===== src/rtl/mem_access_checker_pkg.sv =====
// ============================================================================
// Module  : mem_chk_pkg
// Brief   : Cause/size codes and helpers shared by the data-memory checker.
// Revision: 1.0 - initial release
// ============================================================================
`default_nettype none

package mem_chk_pkg;

  typedef enum logic [2:0] {
    CAUSE_NONE        = 3'd0,
    CAUSE_RD_MIS      = 3'd1,
    CAUSE_WR_MIS      = 3'd2,
    CAUSE_OOB         = 3'd3,
    CAUSE_RW_CONFLICT = 3'd4
  } cause_e;

  typedef enum logic [1:0] {
    SZ_BYTE = 2'd0,
    SZ_HALF = 2'd1,
    SZ_WORD = 2'd2,
    SZ_NONE = 2'd3
  } size_e;

  typedef enum logic [0:0] {
    ST_IDLE = 1'b0,
    ST_HELD = 1'b1
  } rec_state_e;

  function automatic logic [2:0] size_bytes(input logic [1:0] code);
    case (code)
      SZ_BYTE: size_bytes = 3'd1;
      SZ_HALF: size_bytes = 3'd2;
      SZ_WORD: size_bytes = 3'd4;
      default: size_bytes = 3'd0;
    endcase
  endfunction

  function automatic logic is_misaligned(input logic [1:0] code, input logic [1:0] lsb);
    case (code)
      SZ_HALF: is_misaligned = lsb[0];
      SZ_WORD: is_misaligned = (lsb != 2'b00);
      default: is_misaligned = 1'b0;
    endcase
  endfunction

endpackage

`default_nettype wire


===== src/rtl/mem_access_checker_classify.sv =====
// ============================================================================
// Module  : mem_access_classify
// Brief   : Combinational fault classifier for one data-memory access.
// Revision: 1.0 - initial release
// ============================================================================
`default_nettype none

module mem_access_classify
  import mem_chk_pkg::*;
#(
  parameter int unsigned       ADDR_W    = 32,
  parameter logic [ADDR_W-1:0] BASE_ADDR = '0,
  parameter int unsigned       MEM_BYTES = 128
) (
  input  wire logic [ADDR_W-1:0] addr,
  input  wire logic [1:0]        wr_ctrl,
  input  wire logic [1:0]        rd_ctrl,
  input  wire logic              lui_bypass,
  input  wire logic              acc_valid,
  output logic                   fault_now,
  output cause_e                 cause
);

  // One extra bit so an access ending past the top of the address space cannot wrap.
  localparam logic [ADDR_W:0] c_one = {{ADDR_W{1'b0}}, 1'b1};
  localparam logic [ADDR_W:0] c_lo  = {1'b0, BASE_ADDR};
  localparam logic [ADDR_W:0] c_hi  = {1'b0, BASE_ADDR} + (ADDR_W+1)'(MEM_BYTES) - c_one;

  logic            w_rd_act;
  logic            w_wr_act;
  logic            w_check;
  logic [2:0]      w_size;
  logic [ADDR_W:0] w_addr_ext;
  logic [ADDR_W:0] w_end_addr;
  logic            w_oob;

  always_comb begin
    w_rd_act   = (rd_ctrl != SZ_NONE);
    w_wr_act   = (wr_ctrl != SZ_NONE);
    w_check    = acc_valid && !lui_bypass && (w_rd_act || w_wr_act);
    w_size     = w_rd_act ? size_bytes(rd_ctrl) : size_bytes(wr_ctrl);
    w_addr_ext = {1'b0, addr};
    w_end_addr = w_addr_ext + {{(ADDR_W-2){1'b0}}, w_size} - c_one;
    w_oob      = (w_addr_ext < c_lo) || (w_end_addr > c_hi);

    cause = CAUSE_NONE;
    if (w_check) begin
      if (w_rd_act && w_wr_act)
        cause = CAUSE_RW_CONFLICT;
      else if (w_rd_act && is_misaligned(rd_ctrl, addr[1:0]))
        cause = CAUSE_RD_MIS;
      else if (w_wr_act && is_misaligned(wr_ctrl, addr[1:0]))
        cause = CAUSE_WR_MIS;
      else if (w_oob)
        cause = CAUSE_OOB;
    end
    fault_now = (cause != CAUSE_NONE);
  end

endmodule

`default_nettype wire


===== config.mk =====
export PLATFORM = ihp-sg13g2
export DESIGN_NAME = mem_access_classify
export DESIGN_NICKNAME = d
export VERILOG_FILES = /design/src/rtl/mem_access_checker_pkg.sv /design/src/rtl/mem_access_checker_classify.sv
export SDC_FILE = /design/constraint.sdc
export NUM_CORES = 1
export LEC_CHECK = 0
export BUFFER_PORTS_ARGS = -buffer_cell sg13g2_buf_1
export CORE_UTILIZATION = 63
export DETAILED_ROUTE_END_ITERATION = 16
export PLACE_DENSITY = 0.95
export REMOVE_ABC_BUFFERS = 1
export SETUP_SLACK_MARGIN = 0.4
export SYNTH_ARGS = -nofsm -noshare
export SYNTH_HDL_FRONTEND = slang
export SYNTH_SLANG_ARGS = --single-unit

===== constraint.sdc =====
create_clock -name vclk -period 3.3
set_input_delay 0.66 -clock vclk [all_inputs]
set_output_delay 0.66 -clock vclk [all_outputs]
set_load 0.01 [all_outputs]

===== ihp-sg13g2_excerpts/config.mk =====
# From ihp-sg13g2/config.mk (excerpt)
# A value set with ?= is a default, which the design's own settings replace.
export DONT_USE_CELLS += \
sg13g2_lgcp_1 \
sg13g2_sighold \
sg13g2_slgcp_1 \
sg13g2_dfrbp_2
export IO_PLACER_V ?= Metal2
export IO_PLACER_H ?= Metal3
export MIN_ROUTING_LAYER    ?= Metal2
export MAX_ROUTING_LAYER    ?= Metal5

===== ihp-sg13g2_excerpts/tech.lef =====
# From ihp-sg13g2/lef/sg13g2_tech.lef (excerpt)
LAYER Metal1
  TYPE ROUTING ;
  DIRECTION HORIZONTAL ;
  PITCH 0.42 ;
  WIDTH 0.16 ;
END Metal1
LAYER Metal2
  TYPE ROUTING ;
  DIRECTION VERTICAL ;
  PITCH 0.48 ;
  WIDTH 0.20 ;
END Metal2
LAYER Metal3
  TYPE ROUTING ;
  DIRECTION HORIZONTAL ;
  PITCH 0.42 ;
  WIDTH 0.20 ;
END Metal3
LAYER Metal4
  TYPE ROUTING ;
  DIRECTION VERTICAL ;
  PITCH 0.48 ;
  WIDTH 0.20 ;
END Metal4
LAYER Metal5
  TYPE ROUTING ;
  DIRECTION HORIZONTAL ;
  PITCH 0.42 ;
  WIDTH 0.20 ;
END Metal5
# From ihp-sg13g2/lef/sg13g2_stdcell.lef (excerpt)
SITE CoreSite
  CLASS CORE ;
  SIZE 0.48 BY 3.78 ;
END CoreSite

===== ihp-sg13g2_excerpts/setRC.tcl =====
# From ihp-sg13g2/setRC.tcl (excerpt)
# Resistance in kohm and capacitance in pF, per um of wire. Final timing uses extracted values instead.
set_layer_rc -layer Metal2 -resistance 2.53519E-03 -capacitance 1.69121E-04
set_layer_rc -layer Metal3 -resistance 1.54329E-03 -capacitance 1.82832E-04
set_layer_rc -layer Metal4 -resistance 6.31424E-04 -capacitance 1.66454E-04
set_layer_rc -layer Metal5 -resistance 6.84051E-04 -capacitance 8.57431E-05
set_wire_rc -signal -resistance 2.07259E-03 -capacitance 1.73072E-04
set_wire_rc -clock -resistance 2.48603E-03 -capacitance 1.44812E-04

===== ihp-sg13g2_excerpts/cells.lib =====
/* Parts of the Liberty data used for synthesis and timing (excerpt, values as in the source). It
   holds, for a selection of cell families, the type with the most instances after synthesis of the
   first run. Some cells of the worst setup path after layout of the first run are included. Delay
   tables are given for some arcs of that path, cut to the rows and columns near its slews and
   loads. Where several tables fit an arc's edges, the slowest sets its delay; tables that set no
   delay on this path are left out. Everything else is left out. */
/* ihp-sg13g2/lib/sg13g2_stdcell_typ_1p20V_25C.lib */
library (sg13g2_stdcell_typ_1p20V_25C) {
  delay_model : table_lookup;
  capacitive_load_unit (1,pf);
  leakage_power_unit : "1pW";
  time_unit : "1ns";
  voltage_unit : "1V";
  nom_temperature : 25;
  nom_voltage : 1.2;
  operating_conditions (sg13g2_stdcell_typ_1p20V_25C) {
    process : 1;
    temperature : 25;
    voltage : 1.2;
  }
  lu_table_template (TIMING_DELAY_7x7ds1) {
    variable_1 : input_net_transition;
    variable_2 : total_output_net_capacitance;
  }
  cell (sg13g2_a21oi_1) {
    area : 9.072;
    cell_leakage_power : 114.477;
    pin (Y) {
      direction : "output";
      function : "!((A1*A2)+B1)";
    }
    pin (A1) {
      direction : "input";
      capacitance : 0.00301392;
    }
    pin (A2) {
      direction : "input";
      capacitance : 0.00304949;
    }
    pin (B1) {
      direction : "input";
      capacitance : 0.00287829;
    }
  }
  cell (sg13g2_a221oi_1) {
    area : 14.5152;
    pin (Y) {
      direction : "output";
      function : "!((A1*A2)+(B1*B2)+C1)";
      timing () {
        related_pin : "A1";
        timing_sense : negative_unate;
        timing_type : combinational;
        when : "(A2 * B1 * !B2 * !C1)";
        cell_rise (TIMING_DELAY_7x7ds1) {
          index_1 ("0.0186, 0.0966, 0.174");
          index_2 ("0.001, 0.0234");
          values ( \
            "0.10679, 0.30735", \
            "0.135137, 0.3378", \
            "0.154811, 0.360753" \
          );
        }
      }
    }
    pin (A1) {
      direction : "input";
      capacitance : 0.00296655;
    }
    pin (A2) {
      direction : "input";
      capacitance : 0.00300247;
    }
    pin (B1) {
      direction : "input";
      capacitance : 0.00292453;
    }
    pin (B2) {
      direction : "input";
      capacitance : 0.00302059;
    }
    pin (C1) {
      direction : "input";
      capacitance : 0.0028559;
    }
  }
  cell (sg13g2_buf_2) {
    area : 9.072;
    pin (X) {
      direction : "output";
      function : "A";
      timing () {
        related_pin : "A";
        timing_sense : positive_unate;
        timing_type : combinational;
        cell_fall (TIMING_DELAY_7x7ds1) {
          index_1 ("0.0966, 0.174, 0.3294");
          index_2 ("0.001, 0.0468");
          values ( \
            "0.0973287, 0.160149", \
            "0.121182, 0.185907", \
            "0.154834, 0.224317" \
          );
        }
      }
    }
    pin (A) {
      direction : "input";
      capacitance : 0.00261926;
    }
  }
  cell (sg13g2_inv_1) {
    area : 5.4432;
    cell_leakage_power : 63.0032;
    pin (Y) {
      direction : "output";
      function : "!(A)";
    }
    pin (A) {
      direction : "input";
      capacitance : 0.00286745;
    }
  }
  cell (sg13g2_nand2_1) {
    area : 7.2576;
    cell_leakage_power : 81.2456;
    pin (Y) {
      direction : "output";
      function : "!(A*B)";
    }
    pin (A) {
      direction : "input";
      capacitance : 0.00288593;
    }
    pin (B) {
      direction : "input";
      capacitance : 0.00297812;
    }
  }
  cell (sg13g2_nand4_1) {
    area : 10.8864;
    pin (Y) {
      direction : "output";
      function : "!(A*B*C*D)";
      timing () {
        related_pin : "B";
        timing_sense : negative_unate;
        timing_type : combinational;
        cell_fall (TIMING_DELAY_7x7ds1) {
          index_1 ("0.0186, 0.0966, 0.174");
          index_2 ("0.001, 0.0234, 0.039");
          values ( \
            "0.0712232, 0.249198, 0.371532", \
            "0.0971045, 0.281225, 0.404159", \
            "0.115536, 0.311595, 0.435433" \
          );
        }
      }
    }
    pin (A) {
      direction : "input";
      capacitance : 0.00287103;
    }
    pin (B) {
      direction : "input";
      capacitance : 0.00301034;
    }
    pin (C) {
      direction : "input";
      capacitance : 0.00302907;
    }
    pin (D) {
      direction : "input";
      capacitance : 0.00299934;
    }
  }
  cell (sg13g2_nor2_1) {
    area : 7.2576;
    cell_leakage_power : 82.9235;
    pin (Y) {
      direction : "output";
      function : "!(A+B)";
    }
    pin (A) {
      direction : "input";
      capacitance : 0.00304068;
    }
    pin (B) {
      direction : "input";
      capacitance : 0.00291906;
    }
  }
  cell (sg13g2_nor2_2) {
    area : 10.8864;
    pin (Y) {
      direction : "output";
      function : "!(A+B)";
      timing () {
        related_pin : "A";
        timing_sense : negative_unate;
        timing_type : combinational;
        cell_fall (TIMING_DELAY_7x7ds1) {
          index_1 ("0.174, 0.3294");
          index_2 ("0.001, 0.0234, 0.039");
          values ( \
            "0.0630889, 0.119788, 0.147083", \
            "0.0821447, 0.160538, 0.196736" \
          );
        }
      }
      timing () {
        related_pin : "B";
        timing_sense : negative_unate;
        timing_type : combinational;
        cell_rise (TIMING_DELAY_7x7ds1) {
          index_1 ("0.0186, 0.0966, 0.174");
          index_2 ("0.001, 0.0234");
          values ( \
            "0.0310609, 0.0993172", \
            "0.0515849, 0.133242", \
            "0.062146, 0.161613" \
          );
        }
      }
    }
    pin (A) {
      direction : "input";
      capacitance : 0.00580332;
    }
    pin (B) {
      direction : "input";
      capacitance : 0.00560432;
    }
  }
  cell (sg13g2_or4_1) {
    area : 14.5152;
    pin (X) {
      direction : "output";
      function : "(A+B+C+D)";
      timing () {
        related_pin : "A";
        timing_sense : positive_unate;
        timing_type : combinational;
        cell_fall (TIMING_DELAY_7x7ds1) {
          index_1 ("0.0966, 0.174, 0.3294");
          index_2 ("0.001, 0.0234");
          values ( \
            "0.21251, 0.299456", \
            "0.231399, 0.318971", \
            "0.259576, 0.349301" \
          );
        }
      }
    }
    pin (A) {
      direction : "input";
      capacitance : 0.00258785;
    }
    pin (B) {
      direction : "input";
      capacitance : 0.00249715;
    }
    pin (C) {
      direction : "input";
      capacitance : 0.00246439;
    }
    pin (D) {
      direction : "input";
      capacitance : 0.00238229;
    }
  }
}

After elaboration in Yosys (flattened, before gate mapping)
Cells that the tools add are included.
{ "op_classes": {"n_addsub": 2, "order_cmp": 1, "eq_ne": 6, "n_mux": 15, "reduce_logical": 11} }
{ "op_table": {"columns": ["cell", "n"], "rows": [
  ["$add A32 B3 Y33", 1],
  ["$gt A33 B7 Y1 const B", 1],
  ["$sub A33 B1 Y33 const B", 1],
  ["$pmux W3 S3", 2],
  ["$mux W3", 3],
  ["$mux W2", 3],
  ["$logic_and A1 B1 Y1", 5],
  ["$mux W1", 5],
  ["$eq A2 B1 Y1 const B", 2],
  ["$eq A2 B2 Y1 const B", 2],
  ["$logic_not A2 Y1", 2],
  ["$ne A2 B2 Y1 const B", 2],
  ["$pmux W1 S2", 2],
  ["$reduce_bool A3 Y1", 1],
  ["$reduce_bool A2 Y1", 1],
  ["$logic_not A1 Y1", 1],
  ["$logic_or A1 B1 Y1", 1]
]} }
{ "totals": {"register_bits": 0, "inputBits": 38, "out_inout_bits": 4, "wordCells": 35} }

Logic depth before layout (Yosys ltp)
Gate-level depths: netlist of the first run.
{ "logic_depth": {"depth_word": 14, "ltp_mapped": 12, "ltp_nobuf": 10} }

Worst setup path after synthesis of the first run
OpenSTA, ideal clock, no wires.
{ "synth_timing": {"path_type": "in2out", "start": "in addr[5]", "end": "out fault_now", "arrival_ns": 2.206, "required_ns": 2.640, "path_slack_ns": 0.434, "stages": 12, "n_path_buf": 2, "cell_sequence": "buf_8 > nor3_2 > nand2b_1 > mux2_2 > or4_1 > buf_4 > and2_1 > xnor2_1 > mux2_1 > or4_1 > nor4_2 > a221oi_1"} }
{ "synth_via": {"elab_chain_cells": 9} }
{ "synth_lines": {"columns": ["element", "line", "text"], "rows": [
  ["start: declaration", "mem_access_checker_classify.sv:15", "input wire logic [ADDR_W-1:0] addr,"],
  ["$add A32 B3 Y33", "mem_access_checker_classify.sv:43", "w_end_addr = w_addr_ext + {{(ADDR_W-2){1'b0}}, w_size} - c_one;"],
  ["$sub A33 B1 Y33", "mem_access_checker_classify.sv:43", null],
  ["$gt A33 B7 Y1", "mem_access_checker_classify.sv:44", "w_oob = (w_addr_ext < c_lo) || (w_end_addr > c_hi);"],
  ["$mux W2", "mem_access_checker_classify.sv:54", "else if (w_oob)"],
  ["$mux W2", "mem_access_checker_classify.sv:52", "else if (w_wr_act && is_misaligned(wr_ctrl, addr[1:0]))"],
  ["$mux W2", "mem_access_checker_classify.sv:50", "else if (w_rd_act && is_misaligned(rd_ctrl, addr[1:0]))"],
  ["$mux W3", "mem_access_checker_classify.sv:48", "if (w_rd_act && w_wr_act)"],
  ["$mux W3", "mem_access_checker_classify.sv:47", "if (w_check) begin"],
  ["$reduce_bool A3 Y1", "mem_access_checker_classify.sv:57", "fault_now = (cause != CAUSE_NONE);"],
  ["end: declaration", "mem_access_checker_classify.sv:20", "output logic fault_now,"]
]} }
Every way passes these cells.

Final worst setup path of the first run
{ "layout_timing": {"start": "in addr[12]", "end": "out fault_now"} }
Same word-level chain as after synthesis.

The excerpt's cells in the synthesized netlist of the first run
{ "synth_cells_by_type": {"columns": ["cell", "n", "total_area_um2"], "rows": [
  ["nand2_1", 37, 268.5],
  ["a21oi_1", 33, 299.4],
  ["nor2_1", 32, 232.2],
  ["inv_1", 22, 119.8],
  ["nand4_1", 15, 163.3],
  ["a221oi_1", 11, 159.7],
  ["buf_2", 6, 54.4],
  ["or4_1", 5, 72.6],
  ["types not in the excerpt (26)", 239, 2889.8],
  ["total", 400, 4259.6]
]} }

Slew, load and delay along the final worst setup path of the first run
With extracted wires. A load is pins plus wire; the timer also models wire resistance, so a delay can differ from the table's value at that load.
{ "layout_path_start": {"path_type": "in2out", "input_arrival_ns": 0.6600} }
{ "layout_arcs": {"columns": ["cell", "arc", "edge_in_out", "input_wire_delay_ns", "in_slew_ns", "fanout", "load_pF", "cell_delay_ns"], "rows": [
  ["buf_4", "A to X", "rise to rise", 0.0002, 0.0004, 3, 0.0250, 0.0806],
  ["nand4_1", "B to Y", "rise to fall", 0.0001, 0.0398, 2, 0.0120, 0.1661],
  ["buf_2", "A to X", "fall to fall", 0.0002, 0.1616, 2, 0.0160, 0.1383],
  ["nor2_2", "B to Y", "fall to rise", 0.0002, 0.0407, 1, 0.0092, 0.0632],
  ["a22oi_1", "B1 to Y", "rise to fall", 0.0001, 0.0570, 3, 0.0175, 0.1246],
  ["buf_2", "A to X", "fall to fall", 0.0004, 0.1339, 1, 0.0126, 0.1249],
  ["nor4_2", "D to Y", "fall to rise", 0.0003, 0.0351, 2, 0.0194, 0.1792],
  ["nor2_2", "A to Y", "rise to fall", 0.0004, 0.2161, 2, 0.0115, 0.0975],
  ["buf_1", "A to X", "fall to fall", 0.0001, 0.0632, 1, 0.0109, 0.0961],
  ["a221oi_1", "A1 to Y", "fall to rise", 0.0002, 0.0432, 1, 0.0065, 0.1653],
  ["nand4_1", "C to Y", "rise to fall", 0.0001, 0.1480, 1, 0.0097, 0.1896],
  ["or4_1", "A to X", "fall to fall", 0.0002, 0.1470, 1, 0.0069, 0.2477],
  ["nor4_2", "D to Y", "fall to rise", 0.0001, 0.0530, 3, 0.0231, 0.2069],
  ["a221oi_1", "B2 to Y", "rise to fall", 0.0006, 0.2469, 1, 0.0096, 0.1620],
  ["buf_2", "A to X", "fall to fall", 0.0002, 0.1150, 1, 0.0126, 0.1190]
]} }
{ "layout_path_end": {"arrival_ns": 2.8246, "required_ns": 2.6400, "path_slack_ns": -0.1846} }

==> results of run 1 <==
## final timing paths
check | depth (start not counted) | slack (ns) | startpoint | end
hold / removal | 4 | 1.58 | acc_valid | fault_now
setup / recovery | 15 | -0.18 | addr[12] | fault_now
## cell families (layout without fill, tap and decap cells)
family                    count (synthesis)  count (layout)
AOI/OAI and AO/OA                        85              85
xor gates and xnor gates                 15              15
buffers and inverters                    59             196
muxes                                    15              15
and+or+nand+nor                         226             226
## metrics by stage
step	setup TNS, ns	worst slack [ns]	power (mW)
floorplan	0	0.490	0.0849
finish	-0.449	-0.185	0.257
detailed placement	0	0.00725	0.155
CTS	0	0.234	0.197
global route	-0.529	-0.204	0.262
global placement	0	0.122	0.147
## critical path: stages
cell,delay [ns]
sg13g2_buf_4,0.08
sg13g2_nand4_1,0.17
sg13g2_buf_2,0.14
sg13g2_nor2_2,0.06
sg13g2_a22oi_1,0.12
sg13g2_buf_2,0.12
sg13g2_nor4_2,0.18
sg13g2_nor2_2,0.10
sg13g2_buf_1,0.10
sg13g2_a221oi_1,0.17
sg13g2_nand4_1,0.19
sg13g2_or4_1,0.25
sg13g2_nor4_2,0.21
sg13g2_a221oi_1,0.16
sg13g2_buf_2,0.12
## Yosys cell counts
master / number
sg13g2_nand3_1: 25
sg13g2_or3_1: 3
sg13g2_mux2_2: 2
sg13g2_and3_1: 9
sg13g2_a21o_1: 10
sg13g2_xnor2_1: 12
sg13g2_o21ai_1: 15
sg13g2_a21oi_2: 1
sg13g2_buf_16: 1
sg13g2_nor4_2: 5
sg13g2_a221oi_1: 11
sg13g2_nand4_1: 15
sg13g2_nor2b_1: 10
sg13g2_or4_1: 5
sg13g2_and2_1: 19
sg13g2_nand2b_1: 18
sg13g2_and4_1: 9
sg13g2_nand2b_2: 2
sg13g2_buf_8: 10
sg13g2_xor2_1: 3
sg13g2_inv_1: 22
sg13g2_a21oi_1: 33
sg13g2_buf_2: 6
sg13g2_nand2_1: 37
sg13g2_mux2_1: 13
sg13g2_nor3_2: 3
sg13g2_buf_1: 10
sg13g2_buf_4: 10
sg13g2_a22oi_1: 15
sg13g2_nor4_1: 8
sg13g2_nand3b_1: 3
sg13g2_nor3_1: 16
sg13g2_or2_1: 7
sg13g2_nor2_1: 32
## layout by cell type, fill, tap and decap left out, drive strengths merged
master	synthesis	layout
nand2b	20	20
o21ai	15	15
inv	22	22
a22oi	15	15
nand2	37	37
nand4	15	15
nor4	13	13
mux2	15	15
a221oi	11	11
and3	9	9
and4	9	9
nand3b	3	3
nor3	19	19
xor2	3	3
xnor2	12	12
and2	19	19
nand3	25	25
or3	3	3
nor2b	10	10
or2	7	7
buf	37	174
or4	5	5
a21oi	34	34
nor2	32	32
a21o	10	10
## power by group through the flow
stage | logic [mW] | registers (mW) | clock network [mW]
2_1_floorplan | 0.0849 | 0 | 0
3_3_place_gp | 0.147 | 0 | 0
3_5_place_dp | 0.155 | 0 | 0
5_1_grt | 0.262 | 0 | 0
4_1_cts | 0.197 | 0 | 0
## what timing repair did
| action | in CTS | in global routing |
|---|---|---|
| pin swaps | 47 | 43 |
| gates resized for setup | 83 | 42 |
| setup endpoints to repair | 3 | 3 |
| setup buffers | 64 | 23 |
## layout make-up
class              count  area, um^2
fillers              148         731
inverters             22         125
multi-input cells    341        3740
repair buffers       174        1880
## metal layers
metal | vias up | GRT usage (%) | wire length [um]
Metal5 | - | 0 | 390
Metal4 | 103 | 11.7 | 5880
Metal3 | 766 | 19.8 | 7290
Metal2 | 1967 | 38.5 | 6620
Metal1 | 1717 | - | -
==> reports/results.ini, run 1 <==
[status]
run_status=finished with violations
violations=negative setup slack

[power]
pg_seq_mw=0
power.static_leakage_nw=115
power_leader=combinational cells
powerComb_mw=0.257
power_per_cell_area_nw_per_um2=44.7
switching_power_mw=0.146
power.share.sequential_pct=0
internal_power_mw=0.111
comb_power_share_pct=100.0
vdd_ir_drop_max_uv=661
power.switching_fraction_pct=56.7

[routing]
via_per_inst=8.48
route.antenna.remaining_nets=0
drcViolationCount=0
routed_wl_um=20200
route.detailed.wl_per_inst_um=37.6
drt-initial-drc-count=654
firstDrtPassIters=5
via_count=4553

[timing]
finalWorstPathRequiredPeriod_ns=3.48
holdWs_ns=1.58
timing.final.crit_share_pct=106
worst_slew_pin_slew_ns=0.333
fmax_mhz=287
fanout_violations=0
postLayoutSetupSlackWorst_ns=-0.185
slew_viol_final=0
slew_headroom_pct=86.7
hold_viol=0
setup_viol=3
rsz0062_at_grt=true

[setup_path]
worstPathRequired_ns=2.64
category_of_the_worst_setup_path_launch_point=input pin
critPathCaptureType=output port
arrival_ns=2.82
critical_setup_path_class=in -> out
critPathMaxFanout=3

[yosys]
netlist_instances=400
yosys-top-cells-area=sg13g2_a21oi_1 (7.0%), sg13g2_nand2_1 (6.3%), sg13g2_buf_8 (5.5%), sg13g2_mux2_1 (5.5%), sg13g2_nor2_1 (5.5%)
post_synth_xor_area_fraction_pct=5.11
yosys_warnings=0
muxShareOfSynthArea_pct=6.47
synth-compound-area-share_pct=21.1
largest_family_of_logic_cells_by_synthesized_area=simple AND/OR/NAND/NOR gates
synthSimpleGateAreaFrac_pct=51.5
synth_seq_area_share_pct=0
netlist_area_um2=4260
synth_top_area_share_pct=7.03
postSynthAreaPerCell_um2=10.7
ys_types=34
synthDominantAreaCellType=sg13g2_a21oi_1

[finish]
share_of_the_core_filled_with_cells_pct=88.7
post_route_cells_drive_above_1_share_pct=19.7
layout.cells.non_filler=537
num_antenna_cells=0
design.final.nets=577
flops_and_latches=0
stdcell_area_um2=5750
area_delta_synth_final_pct=34.9
clockBufferCount=0
sequential_area_um2=0

[placement]
place_congestion=0.552
post_dp_cell_area_um2=4340
hpwl_um=9530
port_buffers=42
placed_cells_incl_taps=450

[floorplan]
top_ports=42
die_width_um=117
fp.dieH_um=117
coreArea_um2=6480
floorplan.tapcells=0
initial_utilization_pct=65.8
placementRows=21
floorplan_die_area_um2=13700

[job]
maxCapViolCount=0

[grt]
grt_max_degree=9
grt_pass1_vias=3786
overflow=0
antenna_found_initial=0
global_route_wire_length_before_repair_um=25700
grt_total_usage_pct=16.5

[worst_hold_path]
holdCritPathClass=in -> out

[clock_network]
ctsHoldBuffers=0

No activity file was read; power rests on OpenSTA's default activity.
==> run 2, diff against run 1 <==
- BUFFER_PORTS_ARGS: -buffer_cell sg13g2_buf_1 -> -buffer_cell sg13g2_buf_2
- CORE_ASPECT_RATIO: not set -> 1.5
==> run 2 against run 1 <==
The flow now finishes without violations. Final cell count down 9.1%. Core utilization down 12 points. Non-clock buffer count down 49. Worst hold slack worse by 0.0089 ns. Global-route usage down 3.1 points. Setup slack better by 0.27 ns. Critical path depth down 2. Clock-buffer cell count unchanged. Routed wire length down 30%. First-iteration DRC count down 20%. Fmax up 8.3%. Highest routed layer unchanged.
==> reports/results.ini, run 2 (same netlist as run 1, synthesis figures left out) <==
[power]
comb_power_share_pct=100.0
vdd_ir_drop_max_uv=1190
powerComb_mw=0.205
switching_power_mw=0.116
power_leader=combinational cells
internal_power_mw=0.0894
power.share.sequential_pct=0
power.static_leakage_nw=135
power_per_cell_area_nw_per_um2=40.8
pg_seq_mw=0
power.switching_fraction_pct=56.4

[finish]
flops_and_latches=0
most-common-layout-cells=sg13g2_buf_1 (60), sg13g2_buf_2 (49), sg13g2_nand2_1 (36)
design.final.nets=528
area_delta_synth_final_pct=18.2
num_antenna_cells=0
clockBufferCount=0
sequential_area_um2=0
leading_cell_type_in_the_layout_fill_and_taps_excluded=sg13g2_buf_1
post_route_cells_drive_above_1_share_pct=19.5

[placement]
place_congestion=0.564
port_buffers=42
placement.setup.worst_slack_ns=0.0560
hpwl_um=9040

[setup_path]
critPathMaxFanout=5
category_of_the_worst_setup_path_launch_point=input pin
critical_path.max_stage_delay_ns=0.21
worstPathRequired_ns=2.64
critical_path.cell_chain=buf_16, buf_8, or4_1, a22oi_1, and2_1, a22oi_1, o21ai_1, and4_1, nand4_1, or4_1, nor4_2, a221oi_1, buf_2
critical-path-slowest-cell=sg13g2_and4_1
critPathCaptureType=output port
arrival_ns=2.56
critical_setup_path_class=in -> out

[timing]
slew_viol_final=0
hold_viol=0
fanout_violations=0
worst_slew_pin_slew_ns=0.384
slew_headroom_pct=84.7
final.setup.tns_ns=0
rsz0062_at_grt=true
fmax_mhz=311
postLayoutSetupSlackWorst_ns=0.0831
timing.final.crit_share_pct=97.5
finalWorstPathRequiredPeriod_ns=3.22
setup_viol=0

[routing]
firstDrtPassIters=5
drt-initial-drc-count=522
route.antenna.remaining_nets=0
via_per_inst=7.86
metal4WireLength_um=3360
routed_wl_um=14000
detail_route.wirelength.metal2_um=5840
via_count=3836
route.detailed.wl_per_inst_um=28.8
drcViolationCount=0
metal3WireLength_um=4790

[floorplan]
die_width_um=102
fp.dieH_um=136
top_ports=42
initial_utilization_pct=65.0
coreArea_um2=6560
floorplan.tapcells=0
placementRows=26
floorplan_die_area_um2=13900

[grt]
global_route_wire_length_before_repair_um=21100
grt_max_degree=9
antenna_found_initial=0
grt_total_usage_pct=13.3
grt_pass1_vias=3343
overflow=0

[job]
maxCapViolCount=0

[worst_hold_path]
holdCritPathClass=in -> out

[status]
run_status=completed

[clock_network]
ctsHoldBuffers=0

## run 2: critical path, delay by kind of cell
family	cells	cell delay (ns)
simple gates	6	1.02
compound gates	4	0.63
buf+inv	3	0.24
## run 2: path summary, 6_finish.rpt
kind,from,endpoint,slack (ns),cells after the start
max,addr[6],fault_now,0.08,13
min,acc_valid,fault_now,1.57,4
## run 2: layer usage
metal	global-route usage, %	share of wire, %
Metal5	0	0.42
Metal4	5.10	24
Metal3	14.7	34
Metal2	38.4	42
## run 2: area by class of cell
type,instances,area (um^2)
repair buffers,125,1250
inverters,22,122
multi-input cells,341,3670
fillers,264,1520
## run 2: power groups by stage
stage | clock [mW] | combinational [mW] | sequential, mW
floorplan | 0 | 0.0849 | 0
global placement | 0 | 0.151 | 0
detailed placement | 0 | 0.157 | 0
CTS | 0 | 0.180 | 0
global route | 0 | 0.218 | 0
## run 2: metrics by stage
step           utilization, %  power [mW]  std cells  instance area, um^2  hold WS [ns]
6_report                 76.8       0.206        488                 5040          1.57
5_1_grt                  76.8       0.218        488                 5040          1.59
4_1_cts                  74.2       0.180        475                 4860          1.56
3_5_place_dp             66.1       0.157        439                 4340          1.56
3_3_place_gp             66.1       0.151        439                 4340          1.55
2_1_floorplan               -      0.0849        363                 3710          1.42
## run 2: what timing repair did
action | in CTS | in global routing
endpoints found under the hold margin | 0 | 0
pin swaps | 37 | 28
endpoints found under the setup margin | 3 | 3
cloned | 0 | 0
gates resized for setup | 35 | 17
setup buffers | 36 | 13
==> run 3, diff against run 2 <==
- CORE_ASPECT_RATIO: 1.5 -> not set
==> run 3 against run 2 <==
The flow now finishes with violations (negative setup slack). Fmax shrank 3.8%. Clock-buffer cell count is the same. Sequential share of layout area is the same.
==> reports/results.ini, run 3 (same netlist as run 1, synthesis figures left out) <==
[grt]
grt_total_usage_pct=14.9
global_route_wire_length_before_repair_um=23700
antenna_found_initial=0
grt_max_degree=9
grt_pass1_vias=3629
overflow=0

[timing]
final.setup.tns_ns=-0.0961
slew_headroom_pct=87.1
slew_viol_final=0
fmax_mhz=299
worst_slew_pin_slew_ns=0.324
hold_viol=0
rsz0062_at_grt=true
postLayoutSetupSlackWorst_ns=-0.0453
setup_viol=3
timing.final.crit_share_pct=101
fanout_violations=0
finalWorstPathRequiredPeriod_ns=3.35

[finish]
most-common-layout-cells=sg13g2_buf_1 (78), sg13g2_buf_2 (43), sg13g2_nand2_1 (37)
post_route_cells_drive_above_1_share_pct=20.8
stdcell_area_um2=5490
sequential_area_um2=0
leading_cell_type_in_the_layout_fill_and_taps_excluded=sg13g2_buf_1
layout.cells.non_filler=514
area_delta_synth_final_pct=28.9
fill_cells=195
num_antenna_cells=0
design.final.nets=554
clockBufferCount=0
flops_and_latches=0

[power]
vdd_ir_drop_max_uv=436
power.share.sequential_pct=0
power_leader=combinational cells
power.switching_fraction_pct=55.7
powerComb_mw=0.240
comb_power_share_pct=100.0
switching_power_mw=0.134
power_per_cell_area_nw_per_um2=43.8
power.static_leakage_nw=120
pg_seq_mw=0
internal_power_mw=0.106

[setup_path]
critical_setup_path_class=in -> out
arrival_ns=2.69
critPathCaptureType=output port
critPathMaxFanout=7
category_of_the_worst_setup_path_launch_point=input pin
worstPathRequired_ns=2.64

[floorplan]
initial_utilization_pct=65.8
coreArea_um2=6480
fp.dieH_um=117
floorplan_die_area_um2=13700
floorplan.tapcells=0
placementRows=21
top_ports=42
die_width_um=117

[routing]
routed_wl_um=17900
drt-initial-drc-count=580
route.antenna.remaining_nets=0
metal4WireLength_um=4990
metal3WireLength_um=6620
via_count=4311
drcViolationCount=0
route.detailed.wl_per_inst_um=34.9
via_per_inst=8.39
detail_route.wirelength.metal2_um=5900
firstDrtPassIters=5

[placement]
hpwl_um=9220
placed_cells_incl_taps=444
post_dp_cell_area_um2=4370
port_buffers=42
place_congestion=0.565

[clock_network]
ctsHoldBuffers=0

[job]
maxCapViolCount=0

[worst_hold_path]
holdCritPathClass=in -> out

[status]
violations=negative setup slack
run_status=finished with violations

[run 3: cell types whose count changed in the layout (fill, tap and decap cells not counted), sizes merged]
| cell | before | now |
|---|---|---|
| buf | 125 | 151 |
[run 3: final cells by class]
cell class,count,area (um^2),share of cell area (%)
Multi-Input combinational cell,341,3700,67.3
Timing Repair Buffer,151,1670,30.5
Inverter,22,122,2.21
[run 3: final timing paths]
path                  start        end  slack [ns]  depth (start not counted)
setup / recovery   addr[13]  fault_now       -0.05                         15
hold / removal    acc_valid  fault_now        1.59                          4
[run 3: critical path: stages]
cell and delay, ns:
sg13g2_buf_8 0.07, sg13g2_nand4_1 0.19, sg13g2_buf_1 0.12, sg13g2_nor3_2 0.13, sg13g2_nand2b_2 0.09, sg13g2_a221oi_1 0.23
sg13g2_buf_1 0.14, sg13g2_nand4_1 0.12, sg13g2_buf_2 0.14, sg13g2_a21oi_2 0.10, sg13g2_mux2_1 0.12, sg13g2_nand3_1 0.10
sg13g2_nor4_2 0.22, sg13g2_a221oi_1 0.13, sg13g2_buf_2 0.11
[run 3: metal layers]
metal	global-route usage [%]	share of wire [%]	vias to the layer above
Metal5	0.0526	2.4	-
Metal1	-	-	1658
Metal3	19.8	37	721
Metal2	36.0	33	1839
Metal4	6.78	28	93
[run 3: metrics by stage]
step	setup WS (ns)	utilization [%]	hold slack (ns)	total power [mW]
after floorplan	0.490	-	1.42	0.0849
after global placement	0.154	67.5	1.55	0.152
after detailed placement	0.0721	67.5	1.57	0.158
after CTS	0.225	80.5	1.57	0.195
after global routing	-0.113	84.8	1.61	0.249
final	-0.0453	84.8	1.59	0.240
[run 3: what timing repair did]
| item | 4_1_cts | 5_1_grt |
|---|---|---|
| setup endpoints to repair | 3 | 3 |
| setup buffers | 54 | 16 |
| gates resized for setup | 60 | 23 |
| pin swaps | 39 | 17 |
[run 3: power by group through the flow]
| stage | combinational (mW) | clock, mW | sequential, mW |
|---|---|---|---|
| 3_3_place_gp | 0.152 | 0 | 0 |
| 5_1_grt | 0.249 | 0 | 0 |
| 3_5_place_dp | 0.158 | 0 | 0 |
| 4_1_cts | 0.195 | 0 | 0 |
| 2_1_floorplan | 0.0849 | 0 | 0 |
